The PDK used here is ASAP7 with modified .lib files: the timing, capacitance and power values were changed, while the .lef, .gds and wire RC files are unchanged. All results below are for the modified .lib, and differ from what the original PDK gives.

$ cat src/rtl/keypad_scan_encoder.sv
// 4x4 keypad column scanner with debounce and key encoding for the calculator entry path.
// Define AUTO_REPEAT_EN to re-pulse key_valid while keys with codes 1-14 are held.
module keypad_scan_encoder #(
  parameter int unsigned SCAN_DIV      = 50000,
  parameter int unsigned DEBOUNCE_CNT  = 4,
  parameter int unsigned REPEAT_DELAY  = 100,
  parameter int unsigned REPEAT_PERIOD = 25
) (
  input  logic       clk,
  input  logic       reset_n,
  input  logic [3:0] row_n,
  output logic [3:0] col_n,
  output logic [4:0] key_value,
  output logic       key_valid,
  output logic       key_held
);

  localparam int unsigned DIV_W = $clog2(SCAN_DIV);
  localparam int unsigned CNT_W = $clog2(DEBOUNCE_CNT + 1);

  typedef enum logic [1:0] {SCAN, DEBOUNCE, PRESSED, RELEASE} state_t;

  state_t           state;
  logic [3:0]       row_s1, row_s2;
  logic [DIV_W-1:0] div;
  logic [1:0]       col, row;
  logic [CNT_W-1:0] cnt, cnt_inc;
  logic             tick, hit, all_high;
  logic [1:0]       hit_row;

`ifdef AUTO_REPEAT_EN
  localparam int unsigned RPT_W = $clog2(REPEAT_DELAY + 1);
  logic [RPT_W-1:0] rpt, rpt_inc;
  assign rpt_inc = rpt + RPT_W'(1);
`endif

  function automatic logic [4:0] key_code(input logic [1:0] r, input logic [1:0] c);
    logic [4:0] code;
    case ({r, c})
      4'h0: code = 5'd1;   4'h1: code = 5'd2;   4'h2: code = 5'd3;   4'h3: code = 5'd11;
      4'h4: code = 5'd4;   4'h5: code = 5'd5;   4'h6: code = 5'd6;   4'h7: code = 5'd12;
      4'h8: code = 5'd7;   4'h9: code = 5'd8;   4'hA: code = 5'd9;   4'hB: code = 5'd13;
      4'hC: code = 5'd16;  4'hD: code = 5'd10;  4'hE: code = 5'd15;  default: code = 5'd14;
    endcase
    return code;
  endfunction

  // A hit needs exactly one row low; ghosted multi-row patterns count as no key.
  always_comb begin
    hit     = 1'b0;
    hit_row = '0;
    case (row_s2)
      4'b1110: begin hit = 1'b1; hit_row = 2'd0; end
      4'b1101: begin hit = 1'b1; hit_row = 2'd1; end
      4'b1011: begin hit = 1'b1; hit_row = 2'd2; end
      4'b0111: begin hit = 1'b1; hit_row = 2'd3; end
      default: ;
    endcase
  end

  assign all_high = &row_s2;
  assign tick     = (div == DIV_W'(SCAN_DIV - 1));
  assign cnt_inc  = cnt + CNT_W'(1);

  always_ff @(posedge clk) begin
    if (!reset_n) begin
      state     <= SCAN;
      row_s1    <= '1;
      row_s2    <= '1;
      div       <= '0;
      col       <= '0;
      col_n     <= 4'b1110;
      row       <= '0;
      cnt       <= '0;
      key_value <= '0;
      key_valid <= 1'b0;
      key_held  <= 1'b0;
`ifdef AUTO_REPEAT_EN
      rpt       <= '0;
`endif
    end else begin
      row_s1    <= row_n;
      row_s2    <= row_s1;
      key_valid <= 1'b0;
      div       <= tick ? '0 : div + DIV_W'(1);
      if (tick) begin
        case (state)
          SCAN: begin
            if (hit) begin
              row   <= hit_row;
              cnt   <= CNT_W'(1);
              state <= DEBOUNCE;
            end else begin
              col   <= col + 2'd1;
              col_n <= {col_n[2:0], col_n[3]};
            end
          end
          DEBOUNCE: begin
            if (hit && hit_row == row) begin
              cnt <= cnt_inc;
              if (cnt_inc == CNT_W'(DEBOUNCE_CNT)) begin
                state     <= PRESSED;
                cnt       <= '0;
                key_value <= key_code(row, col);
                key_held  <= 1'b1;
                key_valid <= 1'b1;
`ifdef AUTO_REPEAT_EN
                rpt       <= '0;
`endif
              end
            end else begin
              state <= SCAN;
              cnt   <= '0;
              col   <= col + 2'd1;
              col_n <= {col_n[2:0], col_n[3]};
            end
          end
          PRESSED: begin
            if (all_high) begin
              state <= RELEASE;
              cnt   <= CNT_W'(1);
`ifdef AUTO_REPEAT_EN
              rpt   <= '0;
`endif
            end
`ifdef AUTO_REPEAT_EN
            // Reloading DELAY-PERIOD makes every later repeat land PERIOD ticks apart.
            else if (key_value <= 5'd14) begin
              if (rpt_inc == RPT_W'(REPEAT_DELAY)) begin
                key_valid <= 1'b1;
                rpt       <= RPT_W'(REPEAT_DELAY - REPEAT_PERIOD);
              end else begin
                rpt <= rpt_inc;
              end
            end
`endif
          end
          RELEASE: begin
            if (all_high) begin
              cnt <= cnt_inc;
              if (cnt_inc == CNT_W'(DEBOUNCE_CNT)) begin
                state     <= SCAN;
                cnt       <= '0;
                key_value <= '0;
                key_held  <= 1'b0;
                col       <= col + 2'd1;
                col_n     <= {col_n[2:0], col_n[3]};
              end
            end else if (!row_s2[row]) begin
              state <= PRESSED;
            end
          end
          default: state <= SCAN;
        endcase
      end
    end
  end

endmodule

$ cat config.mk
export PLATFORM = asap7
export DESIGN_NAME = keypad_scan_encoder
export DESIGN_NICKNAME = d
export VERILOG_FILES = /design/src/rtl/keypad_scan_encoder.sv
export SDC_FILE = /design/constraint.sdc
export NUM_CORES = 1
export LEC_CHECK = 0
export ABC_AREA = 1
export BUFFER_PORTS_ARGS = -buffer_cell BUFx2_ASAP7_75t_R
export CAP_MARGIN = 30
export CORE_MARGIN = 0.75
export CORE_UTILIZATION = 45
export CORNER = TC
export CTS_CLUSTER_SIZE = 20
export DETAILED_ROUTE_END_ITERATION = 6
export PLACE_DENSITY = 0.71
export SKIP_CTS_REPAIR_TIMING = 1
export SYNTH_ARGS = -nofsm -noshare
export SYNTH_HDL_FRONTEND = slang
export SYNTH_SLANG_ARGS = --single-unit
export TC_NLDM_LIB_FILES = /design/modified/asap7sc7p5t_AO_RVT_TT_nldm_211120.lib /design/modified/asap7sc7p5t_INVBUF_RVT_TT_nldm_220122.lib /design/modified/asap7sc7p5t_OA_RVT_TT_nldm_211120.lib /design/modified/asap7sc7p5t_SIMPLE_RVT_TT_nldm_211120.lib /design/modified/asap7sc7p5t_SEQ_RVT_TT_nldm_220123.lib
$ cat constraint.sdc
# times in ps, capacitances in fF
create_clock -name clk -period 495 [get_ports clk]
set_input_delay 74.25 -clock clk [delete_from_list [all_inputs] [get_ports clk]]
set_output_delay 74.25 -clock clk [all_outputs]
set_load 1 [all_outputs]
$ cat asap7_excerpts/config.mk
# From asap7/config.mk (excerpt)
# The design's config.mk overrides what is set with ?=.
export DONT_USE_CELLS          = *x1p*_ASAP7* *xp*_ASAP7*
export DONT_USE_CELLS          += SDF* ICG*
export IO_PLACER_H             ?= M4
export IO_PLACER_V             ?= M5
export MIN_ROUTING_LAYER       ?= M2
export MIN_CLK_ROUTING_LAYER   ?= M4
export MAX_ROUTING_LAYER       ?= M7
$ cat asap7_excerpts/tech.lef
# From asap7/lef/asap7_tech_1x_201209.lef (excerpt)
LAYER M1
  TYPE ROUTING ;
  DIRECTION VERTICAL ;
  PITCH 0.036 ;
  WIDTH 0.018 ;
END M1
LAYER M2
  TYPE ROUTING ;
  DIRECTION HORIZONTAL ;
  WIDTH 0.018 ;
  PITCH 0.045 0.036 ;
END M2
LAYER M3
  TYPE ROUTING ;
  DIRECTION VERTICAL ;
  PITCH 0.036 ;
  WIDTH 0.018 ;
END M3
LAYER M4
  TYPE ROUTING ;
  DIRECTION HORIZONTAL ;
  PITCH 0.048 ;
  WIDTH 0.024 ;
END M4
LAYER M5
  TYPE ROUTING ;
  DIRECTION VERTICAL ;
  PITCH 0.048 ;
  WIDTH 0.024 ;
END M5
LAYER M6
  TYPE ROUTING ;
  DIRECTION HORIZONTAL ;
  PITCH 0.064 ;
  WIDTH 0.032 ;
END M6
LAYER M7
  TYPE ROUTING ;
  DIRECTION VERTICAL ;
  PITCH 0.064 ;
  WIDTH 0.032 ;
  TYPE ROUTING ;
  DIRECTION VERTICAL ;
END M7
# From asap7/lef/asap7sc7p5t_28_R_1x_220121a.lef (excerpt)
SITE asap7sc7p5t
  CLASS CORE ;
  SIZE 0.054 BY 0.270 ;
END asap7sc7p5t
$ cat asap7_excerpts/setRC.tcl
# From asap7/setRC.tcl (excerpt)
# Resistance in kohm and capacitance in fF, per um of wire. Final timing uses extracted values instead.
set_layer_rc -layer M2 -resistance 4.62311E-02 -capacitance 1.84542E-01
set_layer_rc -layer M3 -resistance 3.63251E-02 -capacitance 1.53955E-01
set_layer_rc -layer M4 -resistance 2.03083E-02 -capacitance 1.89434E-01
set_layer_rc -layer M5 -resistance 1.93005E-02 -capacitance 1.71593E-01
set_layer_rc -layer M6 -resistance 1.18619E-02 -capacitance 1.76146E-01
set_layer_rc -layer M7 -resistance 1.25311E-02 -capacitance 1.47030E-01
set_wire_rc -signal -resistance 3.23151E-02 -capacitance 1.73323E-01
set_wire_rc -clock -resistance 5.13971E-02 -capacitance 1.44549E-01
$ cat asap7_excerpts/modified/cells.lib
/* modified .lib: these are not the original PDK's values */
/* Excerpt of the modified library that the flow read. Cells: for some kinds of gate, the type with
   the most instances after synthesis of the first run. It also covers part of the worst setup path
   after synthesis of the first run. Some of that path's arcs have their delay table, with only the
   index points near the path's slews and loads. Where several tables fit an arc's edges, the
   slowest sets its delay; tables that set no delay on this path are left out. Further tables are
   examples, with their first few index points only. All files have the units and conditions of the
   first. Other cells, attributes and tables are omitted. */
/* /design/modified/asap7sc7p5t_AO_RVT_TT_nldm_211120.lib (modified) */
library (asap7sc7p5t_AO_RVT_TT_nldm_211120) {
  delay_model : table_lookup;
  capacitive_load_unit (1,ff);
  leakage_power_unit : "1pW";
  time_unit : "1ps";
  voltage_unit : "1V";
  nom_voltage : 0.7;
  lu_table_template (delay_template_7x7_x1) {
    variable_1 : input_net_transition;
    variable_2 : total_output_net_capacitance;
  }
  cell (AOI21x1_ASAP7_75t_R) {
    area : 0.11664;
    leakage_power () {
      value : 200.595;
    }
    pin (Y) {
      direction : output;
      function : "(!A1 * !B) + (!A2 * !B)";
      max_capacitance : 23.04;
      timing () {
        related_pin : "A1";
        timing_sense : negative_unate;
        timing_type : combinational;
        cell_rise (delay_template_7x7_x1) {
          index_1 ("5, 10");
          index_2 ("0.36, 0.72, 1.44");
          values ( \
            "10.1977, 12.1049, 15.7693", \
            "11.7543, 13.6433, 17.3297" \
          );
        }
      }
    }
    pin (A1) {
      direction : input;
      capacitance : 0.756514;
    }
    pin (A2) {
      direction : input;
      capacitance : 0.655037;
    }
    pin (B) {
      direction : input;
      capacitance : 0.771372;
    }
  }
}
/* /design/modified/asap7sc7p5t_INVBUF_RVT_TT_nldm_220122.lib (modified) */
library (asap7sc7p5t_INVBUF_RVT_TT_nldm_211120) {
  lu_table_template (delay_template_7x7_x1) {
    variable_1 : input_net_transition;
    variable_2 : total_output_net_capacitance;
  }
  cell (BUFx2_ASAP7_75t_R) {
    area : 0.0729;
    leakage_power () {
      value : 270.123;
    }
    pin (Y) {
      direction : output;
      function : "A";
      max_capacitance : 92.16;
      timing () {
        related_pin : "A";
        timing_sense : positive_unate;
        timing_type : combinational;
        cell_rise (delay_template_7x7_x1) {
          index_1 ("5, 10");
          index_2 ("1.44, 2.88, 5.76");
          values ( \
            "20.9097, 25.0035, 32.3806", \
            "23.1046, 27.1124, 34.6247" \
          );
        }
      }
    }
    pin (A) {
      direction : input;
      capacitance : 0.379338;
    }
  }
  cell (INVx1_ASAP7_75t_R) {
    area : 0.04374;
    leakage_power () {
      value : 111.015;
    }
    pin (Y) {
      direction : output;
      function : "!A";
      max_capacitance : 46.08;
    }
    pin (A) {
      direction : input;
      capacitance : 0.576533;
    }
  }
  cell (INVx2_ASAP7_75t_R) {
    area : 0.05832;
    pin (Y) {
      direction : output;
      function : "!A";
      max_capacitance : 92.16;
      timing () {
        related_pin : "A";
        timing_sense : negative_unate;
        timing_type : combinational;
        cell_fall (delay_template_7x7_x1) {
          index_1 ("20, 40, 80");
          index_2 ("1.44, 2.88");
          values ( \
            "11.3222, 15.3133", \
            "14.8678, 20.3841", \
            "19.3985, 27.0292" \
          );
        }
      }
    }
    pin (A) {
      direction : input;
      capacitance : 1.10931;
    }
  }
}
/* /design/modified/asap7sc7p5t_OA_RVT_TT_nldm_211120.lib (modified) */
library (asap7sc7p5t_OA_RVT_TT_nldm_211120) {
  lu_table_template (delay_template_7x7_x1) {
    variable_1 : input_net_transition;
    variable_2 : total_output_net_capacitance;
  }
  cell (OA21x2_ASAP7_75t_R) {
    area : 0.10206;
    leakage_power () {
      value : 373.426;
    }
    pin (Y) {
      direction : output;
      function : "(A1 * B) + (A2 * B)";
      max_capacitance : 92.16;
      timing () {
        related_pin : "A1";
        timing_sense : positive_unate;
        timing_type : combinational;
        cell_rise (delay_template_7x7_x1) {
          index_1 ("5, 10, 20");
          index_2 ("1.44, 2.88");
          values ( \
            "27.3454, 32.1265", \
            "29.3171, 34.095", \
            "33.6086, 38.314" \
          );
        }
      }
    }
    pin (A1) {
      direction : input;
      capacitance : 0.521403;
    }
    pin (A2) {
      direction : input;
      capacitance : 0.549798;
    }
    pin (B) {
      direction : input;
      capacitance : 0.538295;
    }
  }
}
/* /design/modified/asap7sc7p5t_SIMPLE_RVT_TT_nldm_211120.lib (modified) */
library (asap7sc7p5t_SIMPLE_RVT_TT_nldm_211120) {
  lu_table_template (delay_template_7x7_x1) {
    variable_1 : input_net_transition;
    variable_2 : total_output_net_capacitance;
  }
  power_lut_template (power_template_7x7_x1) {
    variable_1 : input_transition_time;
    variable_2 : total_output_net_capacitance;
  }
  cell (AND3x1_ASAP7_75t_R) {
    area : 0.08748;
    leakage_power () {
      value : 154.163;
    }
    pin (Y) {
      direction : output;
      function : "(A * B * C)";
      max_capacitance : 46.08;
      timing () {
        related_pin : "A";
        timing_sense : positive_unate;
        timing_type : combinational;
        cell_rise (delay_template_7x7_x1) {
          index_1 ("5, 10, 20");
          index_2 ("0.72, 1.44, 2.88");
          values ( \
            "30.0074, 35.1893, 44.0513", \
            "31.7826, 37.0293, 45.7895", \
            "35.7092, 40.805, 49.6515" \
          );
        }
      }
    }
    pin (A) {
      direction : input;
      capacitance : 0.501292;
    }
    pin (B) {
      direction : input;
      capacitance : 0.470063;
    }
    pin (C) {
      direction : input;
      capacitance : 0.469446;
    }
  }
  cell (MAJx2_ASAP7_75t_R) {
    area : 0.13122;
    leakage_power () {
      value : 375.584;
    }
    pin (Y) {
      direction : output;
      function : "(A * B) + (A * C) + (B * C)";
      max_capacitance : 92.16;
      timing () {
        related_pin : "A";
        timing_sense : positive_unate;
        timing_type : combinational;
        cell_rise (delay_template_7x7_x1) {
          index_1 ("5, 10");
          index_2 ("1.44, 2.88, 5.76");
          values ( \
            "25.5136, 30.0409, 37.7279", \
            "27.2504, 31.7687, 39.4553" \
          );
        }
      }
    }
    pin (A) {
      direction : input;
      capacitance : 0.585666;
    }
    pin (B) {
      direction : input;
      capacitance : 1.10516;
    }
    pin (C) {
      direction : input;
      capacitance : 0.93983;
    }
  }
  cell (NAND2x1_ASAP7_75t_R) {
    area : 0.08748;
    leakage_power () {
      value : 193.419;
    }
    pin (Y) {
      direction : output;
      function : "(!A) + (!B)";
      max_capacitance : 46.08;
      timing () {
        related_pin : "B";
        timing_sense : negative_unate;
        timing_type : combinational;
        cell_rise (delay_template_7x7_x1) {
          index_1 ("5, 10, 20, 40");
          index_2 ("1.44, 2.88, 5.76");
          values ( \
            "11.9419, 18.0379, 29.978", \
            "13.6953, 19.804, 31.8159", \
            "17.4511, 23.5576, 35.5164", \
            "23.4128, 31.0816, 43.4888" \
          );
        }
      }
      internal_power () {
        related_pin : "B";
        rise_power (power_template_7x7_x1) {
          index_1 ("5, 10");
          index_2 ("0.72, 1.44");
          values ( \
            "0.186139, 0.193544", \
            "0.178816, 0.184618" \
          );
        }
      }
    }
    pin (A) {
      direction : input;
      capacitance : 0.762441;
    }
    pin (B) {
      direction : input;
      capacitance : 0.762555;
    }
  }
  cell (NAND2x2_ASAP7_75t_R) {
    area : 0.1458;
    pin (Y) {
      direction : output;
      function : "(!A) + (!B)";
      max_capacitance : 92.16;
      timing () {
        related_pin : "A";
        timing_sense : negative_unate;
        timing_type : combinational;
        cell_rise (delay_template_7x7_x1) {
          index_1 ("20, 40, 80");
          index_2 ("1.44, 2.88, 5.76");
          values ( \
            "16.2719, 19.4376, 25.5173", \
            "22.038, 26.2947, 33.3695", \
            "30.0591, 36.0686, 45.6002" \
          );
        }
      }
    }
    pin (A) {
      direction : input;
      capacitance : 1.47998;
    }
    pin (B) {
      direction : input;
      capacitance : 1.57043;
    }
  }
  cell (NOR2x1_ASAP7_75t_R) {
    area : 0.08748;
    leakage_power () {
      value : 171.511;
    }
    pin (Y) {
      direction : output;
      function : "(!A * !B)";
      max_capacitance : 46.08;
      timing () {
        related_pin : "B";
        timing_sense : negative_unate;
        timing_type : combinational;
        cell_fall (delay_template_7x7_x1) {
          index_1 ("5, 10, 20, 40");
          index_2 ("1.44, 2.88");
          values ( \
            "10.0332, 14.853", \
            "11.6571, 16.6092", \
            "14.9824, 20.0657", \
            "19.7701, 26.4663" \
          );
        }
      }
      internal_power () {
        related_pin : "B";
        rise_power (power_template_7x7_x1) {
          index_1 ("5, 10, 20");
          index_2 ("0.72, 1.44");
          values ( \
            "0.150533, 0.153484", \
            "0.145761, 0.1503", \
            "0.142484, 0.144903" \
          );
        }
      }
    }
    pin (A) {
      direction : input;
      capacitance : 0.741006;
    }
    pin (B) {
      direction : input;
      capacitance : 0.752713;
    }
  }
  cell (OR3x1_ASAP7_75t_R) {
    area : 0.08748;
    leakage_power () {
      value : 124.471;
    }
    pin (Y) {
      direction : output;
      function : "(A) + (B) + (C)";
      max_capacitance : 46.08;
    }
    pin (A) {
      direction : input;
      capacitance : 0.414056;
    }
    pin (B) {
      direction : input;
      capacitance : 0.387143;
    }
    pin (C) {
      direction : input;
      capacitance : 0.387344;
    }
  }
  cell (OR4x1_ASAP7_75t_R) {
    area : 0.10206;
    pin (Y) {
      direction : output;
      function : "(A) + (B) + (C) + (D)";
      max_capacitance : 46.08;
      timing () {
        related_pin : "A";
        timing_sense : positive_unate;
        timing_type : combinational;
        cell_rise (delay_template_7x7_x1) {
          index_1 ("10, 20, 40");
          index_2 ("1.44, 2.88");
          values ( \
            "16.4183, 21.6639", \
            "19.0434, 24.2958", \
            "22.5756, 27.9228" \
          );
        }
      }
    }
    pin (A) {
      direction : input;
      capacitance : 0.417322;
    }
    pin (B) {
      direction : input;
      capacitance : 0.386298;
    }
    pin (C) {
      direction : input;
      capacitance : 0.383444;
    }
    pin (D) {
      direction : input;
      capacitance : 0.397062;
    }
  }
  cell (XOR2x1_ASAP7_75t_R) {
    area : 0.17496;
    pin (Y) {
      direction : output;
      function : "(A * !B) + (!A * B)";
      max_capacitance : 46.08;
      timing () {
        related_pin : "A";
        timing_sense : positive_unate;
        timing_type : combinational;
        when : "!B";
        cell_fall (delay_template_7x7_x1) {
          index_1 ("20, 40");
          index_2 ("0.72, 1.44");
          values ( \
            "30.602, 32.9175", \
            "35.9669, 38.2838" \
          );
        }
      }
    }
    pin (A) {
      direction : input;
      capacitance : 1.13925;
    }
    pin (B) {
      direction : input;
      capacitance : 1.14194;
    }
  }
  cell (XOR2x2_ASAP7_75t_R) {
    area : 0.16038;
    leakage_power () {
      value : 459.446;
    }
    pin (Y) {
      direction : output;
      function : "(A * !B) + (!A * B)";
      max_capacitance : 92.16;
    }
    pin (A) {
      direction : input;
      capacitance : 0.690628;
    }
    pin (B) {
      direction : input;
      capacitance : 0.729023;
    }
  }
}
/* /design/modified/asap7sc7p5t_SEQ_RVT_TT_nldm_220123.lib (modified) */
library (asap7sc7p5t_SEQ_RVT_TT_nldm_220123) {
  lu_table_template (delay_template_7x7) {
    variable_1 : input_net_transition;
    variable_2 : total_output_net_capacitance;
  }
  power_lut_template (passive_power_template_7x1) {
    variable_1 : input_transition_time;
  }
  cell (DFFHQNx1_ASAP7_75t_R) {
    area : 0.2916;
    leakage_power () {
      value : 317.037;
    }
    pin (QN) {
      direction : output;
      function : "IQN";
      max_capacitance : 46.08;
      timing () {
        related_pin : "CLK";
        timing_sense : non_unate;
        timing_type : rising_edge;
        cell_rise (delay_template_7x7) {
          index_1 ("5, 10, 20");
          index_2 ("1.44, 2.88, 5.76");
          values ( \
            "51.7585, 59.6949, 73.0025", \
            "53.4897, 61.4278, 74.7336", \
            "56.7494, 64.6866, 77.9935" \
          );
        }
      }
    }
    pin (CLK) {
      direction : input;
      capacitance : 0.446252;
      internal_power () {
        when : "(!D * !QN)";
        fall_power (passive_power_template_7x1) {
          index_1 ("5, 10");
          values ( \
            "0.430378, 0.427804" \
          );
        }
      }
    }
    pin (D) {
      direction : input;
      capacitance : 0.525293;
    }
    ff (IQN,IQNN) {
      clocked_on : "CLK";
      next_state : "!D";
    }
  }
}
Results with the modified .lib:
# ---- The excerpt's cells in the synthesized netlist of the first run
# lib_cell count total_area_um2
set synth_cells_by_type {}
lappend synth_cells_by_type {DFFHQNx1 44 12.830}
lappend synth_cells_by_type {NOR2x1 40 3.499}
lappend synth_cells_by_type {NAND2x1 39 3.412}
lappend synth_cells_by_type {INVx1 34 1.487}
lappend synth_cells_by_type {AOI21x1 20 2.333}
lappend synth_cells_by_type {AND3x1 14 1.225}
lappend synth_cells_by_type {OR3x1 9 0.787}
lappend synth_cells_by_type {BUFx2 8 0.583}
lappend synth_cells_by_type {NAND2x2 7 1.021}
lappend synth_cells_by_type {INVx2 6 0.350}
lappend synth_cells_by_type {OA21x2 4 0.408}
lappend synth_cells_by_type {OR4x1 3 0.306}
lappend synth_cells_by_type {XOR2x2 2 0.321}
lappend synth_cells_by_type {XOR2x1 1 0.175}
lappend synth_cells_by_type {MAJx2 1 0.131}
lappend synth_cells_by_type {{other types (15)} 63 7.727}
lappend synth_cells_by_type {{all cells} 295 36.596}

# ---- Worst setup path after synthesis of the first run, arc by arc
# OpenSTA, ideal clock, no wires.
dict set report synth_launch {
  path_type {register to register}
  launch_clock_arrival_ps 0.0
}
# lib_cell arc edge_in_out input_slew_ps fanout load_cap_fF cell_delay_ps
set synth_arcs {}
lappend synth_arcs {DFFHQNx1 {CLK -> QN} {rise -> rise} 0.0 4 2.36 55.1}
lappend synth_arcs {NOR2x1 {A -> Y} {rise -> fall} 32.7 2 2.00 22.4}
lappend synth_arcs {NAND2x2 {A -> Y} {fall -> rise} 24.0 3 2.33 19.5}
lappend synth_arcs {INVx2 {A -> Y} {rise -> fall} 21.0 3 2.28 13.9}
lappend synth_arcs {NAND2x1 {B -> Y} {fall -> rise} 14.7 3 1.93 17.5}
lappend synth_arcs {NOR2x1 {B -> Y} {rise -> fall} 26.4 3 2.07 19.0}
lappend synth_arcs {NAND2x1 {B -> Y} {fall -> rise} 24.6 5 2.81 25.0}
lappend synth_arcs {OR4x1 {A -> Y} {rise -> rise} 33.9 4 2.01 23.6}
lappend synth_arcs {NOR2x1 {B -> Y} {rise -> fall} 19.2 2 1.87 16.2}
lappend synth_arcs {XOR2x1 {A -> Y} {fall -> fall} 24.2 1 0.75 31.8}
lappend synth_arcs {NOR2x1 {B -> Y} {fall -> rise} 19.9 1 0.53 11.4}
dict set report synth_path_end {
  t_arrival_ps 255.5
  required_time_ps 474.5
  setup_slack_ps 219.0
}

Results with the modified .lib:
==> results of run 1 <==
==> cell type report <==
type                       instances  area, um^2  share of cell area, %
clock buffer                       7      0.8894                  2.250
clock inverter                     1     0.05832                 0.1475
inverter                          43       2.056                  5.201
multi-input combinational        195       20.46                  51.75
sequential                        44       12.83                  32.46
tap                               66       1.925                  4.869
timing repair buffer              17       1.312                  3.320
==> metal layers <==
layer	part of all wire (%)	track usage, %	vias up	wire length (um)
M4	4.5	1.727	21	23
M5	2.9	1.762	0	15
M7	0	0	-	0
M2	39	13.04	1195	197
M1	-	-	951	-
M3	54	13.68	69	274
M6	0	0	0	0
==> path summary, 6_finish.rpt <==
| path | depth (start not counted) | slack, ps | to | start |
|---|---|---|---|---|
| max | 9 | 181 | div[11]$_SDFF_PP0_ | div[8]$_SDFF_PP0_ |
| min | 2 | 23 | row_s1[0]$_SDFF_PN1_ | row_n[0] |
| max reg2reg | 9 | 181 | div[11]$_SDFF_PP0_ | div[8]$_SDFF_PP0_ |
| min reg2reg | 1 | 44 | row_s2[3]$_SDFF_PN1_ | row_s1[3]$_SDFF_PN1_ |
==> cell usage after synthesis, drive strengths merged (2+ instances only) <==
master,n,share of area [%]
OR3,9,2.2
AND4,2,0.56
OAI21,3,0.96
NAND2,46,12
NOR3,14,6.1
AND2,2,0.48
AND3,14,3.3
AO21,14,3.3
OA21,4,1.1
XOR2,3,1.4
NAND3,2,1.2
AOI21,20,6.4
OR2,7,1.7
OR4,7,2.1
INV,43,5.6
DFFHQN,44,35
NOR2,45,12
BUF,13,3.4
==> stage by stage <==
step | total power, uW | utilization [%] | setup slack (ps)
after floorplan | 93.44 | - | 219.0
after global placement | 94.13 | 48.30 | 190.0
after detailed placement | 94.31 | 48.30 | 184.7
after CTS | 148.1 | 49.49 | 181.1
after global routing | 152.2 | 49.49 | 158.4
final | 147.2 | 49.49 | 180.7
==> registers in the layout (all words and copies together) (netlist names) <==
| signal | count |
|---|---|
| row | 2 |
| key_held | 1 |
| row_s2 | 4 |
| div | 16 |
| row_s1 | 4 |
| col | 2 |
| cnt | 3 |
| key_value | 5 |
| key_valid | 1 |
| state | 2 |
| col_n | 4 |
==> critical path: cells and delay by family (launching register included) <==
| kind | cells | cell delay (ps) |
|---|---|---|
| AND/OR/NAND/NOR | 6 | 141 |
| flip-flops | 1 | 73 |
| buffers and inverters | 2 | 50 |
| AO/OA/AOI/OAI | 1 | 35 |
==> cells by family after synthesis <==
| family | Yosys count | share of synthesized area [%] |
|---|---|---|
| AND/OR/NAND/NOR | 148 | 41.35 |
| buffers and inverters | 56 | 9.044 |
| flip-flops | 44 | 35.06 |
| AO/OA/AOI/OAI | 43 | 12.83 |
| XOR/XNOR | 3 | 1.355 |
| adder cells (fa/ha/maj) | 1 | 0.3586 |
==> power by group through the flow <==
stage               sequential, uW  combinational [uW]  clock (uW)
floorplan                     83.5                9.98           0
global placement              83.9                10.2           0
detailed placement            83.9                10.4           0
CTS                           80.3                10.4        57.4
global route                  80.5                11.0        60.7
finish                        80.3                10.3        56.7
==> results.md, run 1 <==
- The count of port buffers added during placement is 16.
- The post-synth design cell area is 36.60 um^2.
- The flow ran to the end, and the final reports show no timing, DRC or antenna violations.
- The largest stage delay on the critical path is 73 ps.
- The power per standard cell area is 3725 nW/um^2.
- The first routing iteration left 22 violations.
- In this run the vertical extent of the chip is 10.52 um.
- The worst-case IR drop observed on VDD is 1.244 mV.
- The number of max-cap violations is 0.
- The depth of the CTS H-tree is 2.
- The number of antenna diodes is 0.
- The accumulated negative setup slack is 0 ps.
- The net count of the mapped netlist is 301.
- The cell type with the highest occurrence count on the critical path is NOR2x1_ASAP7_75t_R.
- The first-pass GRT wire length is 919 um.
- The die width is 10.52 um.
- The worst setup path is captured at a register.
- The placed instances occupy a cell area of 38.58 um^2.
- Timing would allow up to 3182 MHz.
- The core outline area is 79.87 um^2.
- The maximum fanout count along the critical path is 13.
- Headroom to the max-slew limit came out at 72.75%.
- Data arrives at the worst endpoint at 368 ps.
- The analysis attributes to net switching a power of 40.74 uW.
- The sequential cell fraction of total power is 54.5%.
- The number of nets still failing antenna checks after routing is 0.
- The max-slew violation total from the final report was 0.
- The commonest register cell after synthesis is DFFHQNx1_ASAP7_75t_R.
- After legalization and detailed placement, the total HPWL measured 403.2 um.
- The first TritonRoute pass finished after 2 iterations.
- The most frequent standard cell in the layout excluding fill and tap cells is DFFHQNx1_ASAP7_75t_R.
- The post-detailed-route via-to-cell ratio is 5.995.
- Dividing the detail-routed wire length by the instance count gives 1.370 um.
- Counting flops and latches in the post-synthesis netlist gives 44.
- The cell sitting at the root of the clock tree is a BUFx2_ASAP7_75t_R.
- Net switching is 27.67% of the power.
- Counting every sink on the clock net gives 44.
- The share of flip-flops with an asynchronous set or reset after synthesis is 0%.
- The floorplan step defined a die boundary enclosing 110.6 um^2.
- The data required time at the worst endpoint is 549 ps.
- The part of the power in the clock network is 38.5%.
- Setup repair after global routing left no endpoint under its margin.
- The worst setup path is launched from a register.
- The fraction of final layout cells with drive strength greater than 1 is 21.82%.
- The number of buffers created by CTS is 5.
- Synthesis produced 295 cells.
- The pin count of the biggest net entering global routing is 22.
- The initialized floorplan defines 33 standard-cell rows.
- The combinational power share is 7.0%.
- The overall overflow remaining after global route is 0.
- The total global routing track utilization is 6.265%.
- The filler cell count is 438.
- The final-stage net count is 312.
- The I/O pin total is 17.
- At the pin with the least slew margin, the transition time is 87.19 ps.
- The final design area excluding fillers is 39.53 um^2.
- The hold violation total from the final report came to 0.
- The mean cell area of the mapped netlist is 0.1241 um^2.
- Of the available clock period, the critical path in the final layout requires 63.49%.
- The critical path is of the register to register type.
- The count of cells in the finished layout, fillers not included, comes to 373.
- The TritonCTS clock tree is done.
- The signal on the critical path passes through NOR2x1 > NAND2x1 > NOR3x1 > NAND2x1 > INVx2 > NOR2x1 > INVx1 > AO21x1 > NOR2x1.
- The initial standard-cell utilization of the core is 45.82%.
- The tightest hold path in the finished design has a slack of 22.53 ps.
- The slowest stage of the critical path is the DFFHQNx1_ASAP7_75t_R cell.
- The maximum count of clock buffers along a single path is 2.
- Internal power comes to 106.4 uW.
- The worst path in the final design needs a cycle of 314.3 ps, including I/O delays and setup.
- The clock latency on the worst-skew pair is 66 ps.
- The final clock skew is 6.515 ps.
- The via count of the first global-routing pass is 2291.
- The via count is 2236.
- For this run, the number of Yosys warnings is 1.
- The clock input transition at the sequential cells of the worst setup and hold paths is 49 ps.
- For this run, design rule violations remaining after detail routing come to 0.
- The type of the tightest min-delay check is primary input to register.
- The static leakage is 0.06053 uW.
- Synthesis instantiated 30 different standard cells from the library.
- The area growth from synthesis to layout is 8.007%.
- The final weighted congestion in routability-driven placement is 0.5368.
- The sequential cell area fraction in the yosys report is 35.06%.
- In the layout the commonest cells are 44 x DFFHQNx1_ASAP7_75t_R, 40 x NOR2x1_ASAP7_75t_R, 39 x NAND2x1_ASAP7_75t_R, 34 x INVx1_ASAP7_75t_R, 21 x BUFx2_ASAP7_75t_R.
- The number of placed instances, taps included, is 365.
- The detailed-route wire length is 511 um.
- The setup violation total in the final timing report is 0.
Power figures use the tool's default switching activity.
==> inputs of run 2 (changes only) <==
Settings changed: PLACE_DENSITY 0.71 to 0.73.
Clock period 495 ps to 260 ps, I/O delays scaled along.
Results with the modified .lib:
==> run 2 against run 1 <==
  * The run now ends with negative setup slack unresolved
  * Non-clock buffer count is 35 higher
  * Worst hold slack worse by 18 ps
  * Highest routed layer unchanged
  * Critical path depth is 2 higher
  * Largest power group unchanged
==> results.md, run 2 (synthesis results as in run 1) <==
- The run finished, with violations left.
- The checks that failed: negative setup slack.
- The clock input transition at the sequential cells of the worst setup and hold paths is 47 ps (-3 ps).
- The clock latency on the worst-skew pair came to 65 ps (about the same).
- The initial DRC count is 32 (+45%).
- The post-place setup slack came to -31.15 ps (-215.8 ps).
- The total power after layout was 265.4 uW (+80%).
- The final clock skew is 5.948 ps (-0.5672 ps).
- The I/O pin total came to 17 (unchanged).
- The total routed wire length on the M2 layer came to 228 um (+16%).
- The M3 wire length was 294 um (+7.3%).
- The maximum fanout count along the critical path was 7 (-6).
- The sum of net half-perimeters after detailed placement was 458.7 um (+14%).
- The count of port buffers added during placement is 16 (unchanged).
- The largest registers in the layout are div: 16 flops, key_value: 5 flops.
- The number of placement rows is 33 (unchanged).
- The data required time at the worst endpoint is 313 ps (-236 ps).
- The minimum clock period after layout came to 296.4 ps (-17.84 ps).
- The static leakage is 0.08535 uW (+41%).
- The critical path data arrival time is 349 ps (-19 ps).
- The total DRC errors in the routed layout is 0 (unchanged).
- The initial standard-cell utilization of the core came to 45.82% (unchanged).
- The final weighted congestion in routability-driven placement came to 0.5687 (+5.9%).
- The root cell of the clock tree is BUFx2_ASAP7_75t_R.
- STA classifies the critical path endpoint as a register.
- The number of max-cap violations is 0 (unchanged).
- The TritonCTS clock tree is done.
- The launch instance of the worst min-delay path is reset_n.
- The setup violation total in the final timing report is 23 (+23).
- The path class of the tightest hold or removal check is primary input to register.
- The area growth from synthesis to layout is 22.83%.
- The worst setup path startpoint is row_s2[3]$_SDFF_PN1_.
- The power per standard cell area is 5905 nW/um^2 (+59%).
- The most flop-heavy register is div.
- The routed wire length per instance is 1.390 um (+1.4%).
- The setup slack on the worst flop-to-flop path was -36 ps (-217 ps).
- The maximum count of clock buffers along a single path is 2 (unchanged).
- The via count is 2367 (+5.9%).
- The largest voltage drop on the vdd net is 2.671 mV (+110%).
- The launching element type of the critical path is a register.
- The y dimension of the die is 10.52 um (unchanged).
- The critical path class is register to register.
- The amount of wire on M4 after detailed routing is 28 um (+22%).
- The share of the core filled with cells in the final layout is 56.28% (+6.8 points).
- The via count of the first global-routing pass is 2307 (+0.70%).
- The die width came to 10.52 um (unchanged).
- The maximum frequency from static timing analysis is 3373 MHz (+6.0%).
- The most frequent standard cell in the layout excluding fill and tap cells is DFFHQNx1_ASAP7_75t_R.
- The number of nets still failing antenna checks after routing came to 0 (unchanged).
- The worst hold slack after final layout is 4.581 ps (-17.95 ps).
- The post-layout worst setup margin was -36.44 ps (-217.2 ps).
- The max-slew violation total from the final report was 0 (unchanged).
- The fraction of final layout cells with drive strength greater than 1 is 35.09% (+13 points).
- The hold violation total from the final report is 0 (unchanged).
- The detailed-route wire length is 567 um (+11%).
- The final cycle utilization of the critical path is 114.0% (+51 points).
- The TritonCTS sink count is 44 (unchanged).
- The number of iterations in the first detailed-routing pass is 3 (+1).
- The actual transition at the worst max-transition pin is 65.17 ps (-22.02 ps).
- The startpoint identified for the worst register-to-register timing path is row_s2[3]$_SDFF_PN1_.
- The overall overflow remaining after global route is 0 (unchanged).
- The total global routing track utilization is 6.684% (+0.42 points).
- The first-pass GRT wire length was 963 um (+4.8%).
- The number of buffers created by CTS came to 5 (unchanged).
- The depth of the CTS H-tree is 2 (unchanged).
- The core outline area is 79.87 um^2 (unchanged).
- The worst relative slew slack is 79.63% (+6.9 points).
- Setup repair after global routing could not meet its margin everywhere.
- The die footprint came to 110.6 um^2 (unchanged).
- The flip-flop count of the largest register after layout is 16 (unchanged).
- The pin count of the biggest net entering global routing is 22 (unchanged).
- The accumulated negative setup slack was -538.7 ps (-538.7 ps).
- In the layout the commonest cells are 41 x DFFHQNx1_ASAP7_75t_R, 36 x NOR2x1_ASAP7_75t_R, 32 x BUFx6f_ASAP7_75t_R, 31 x INVx1_ASAP7_75t_R, 31 x NAND2x1_ASAP7_75t_R.
- The number of antenna diodes is 0 (unchanged).
- The final-stage net count is 347 (+11%).
- The post-detailed-route via-to-cell ratio is 5.801 (-3.2%).
- The filler cell count is 416 (-5.0%).
run 2: cell type report:
type / instances / area, um^2 / area share, %
Clock buffer: 6 / 0.5686 / 1.265
Sequential cell: 44 / 12.87 / 28.64
Inverter: 43 / 2.129 / 4.736
Clock inverter: 2 / 0.1166 / 0.2595
Timing Repair Buffer: 52 / 6.124 / 13.62
Multi-Input combinational cell: 195 / 21.21 / 47.19
Tap cell: 66 / 1.925 / 4.282
run 2: critical path, stage by stage (launching register included):
cell	delay, ps
DFFHQNx2_ASAP7_75t_R	82
NOR2x2_ASAP7_75t_R	20
INVx2_ASAP7_75t_R	13
NOR3x1_ASAP7_75t_R	18
NOR2x1_ASAP7_75t_R	15
NOR2x1_ASAP7_75t_R	15
AO21x1_ASAP7_75t_R	35
NOR2x2_ASAP7_75t_R	16
NAND2x2_ASAP7_75t_R	19
INVx3_ASAP7_75t_R	21
NAND2x1_ASAP7_75t_R	15
NAND2x2_ASAP7_75t_R	14
run 2: metal layers:
| layer | vias up | track usage (%) | share of wire (%) |
|---|---|---|---|
| M5 | 0 | 1.953 | 2.6 |
| M3 | 63 | 14.24 | 52 |
| M7 | - | 0 | 0 |
| M2 | 1262 | 14.53 | 40 |
| M6 | 0 | 0 | 0 |
| M4 | 21 | 1.544 | 4.9 |
| M1 | 1021 | - | - |
run 2: stage by stage:
step / cell area (um^2) / instances
4_1_cts: 43.92 / 403
2_1_floorplan: 36.93 / 295
6_report: 44.95 / 408
5_1_grt: 44.95 / 408
3_5_place_dp: 43.23 / 395
3_3_place_gp: 43.23 / 395
run 2: worst paths after layout:
kind	to	cells past startpoint
min	row_s2[0]$_SDFF_PN1_	3
max	col_n[1]$_SDFFE_PN1P_	11
min reg2reg	row_s2[0]$_SDFF_PN1_	1
max reg2reg	col_n[1]$_SDFFE_PN1P_	11
run 2: power by group:
part / leakage [uW] / switching (uW) / total, uW / internal (uW)
clock network: 0.00151 / 60.7 / 87.4 / 26.7
registers: 0.0135 / 2.71 / 153 / 150
logic: 0.0703 / 14.1 / 24.9 / 10.7
total: 0.0854 / 77.5 / 265 / 188
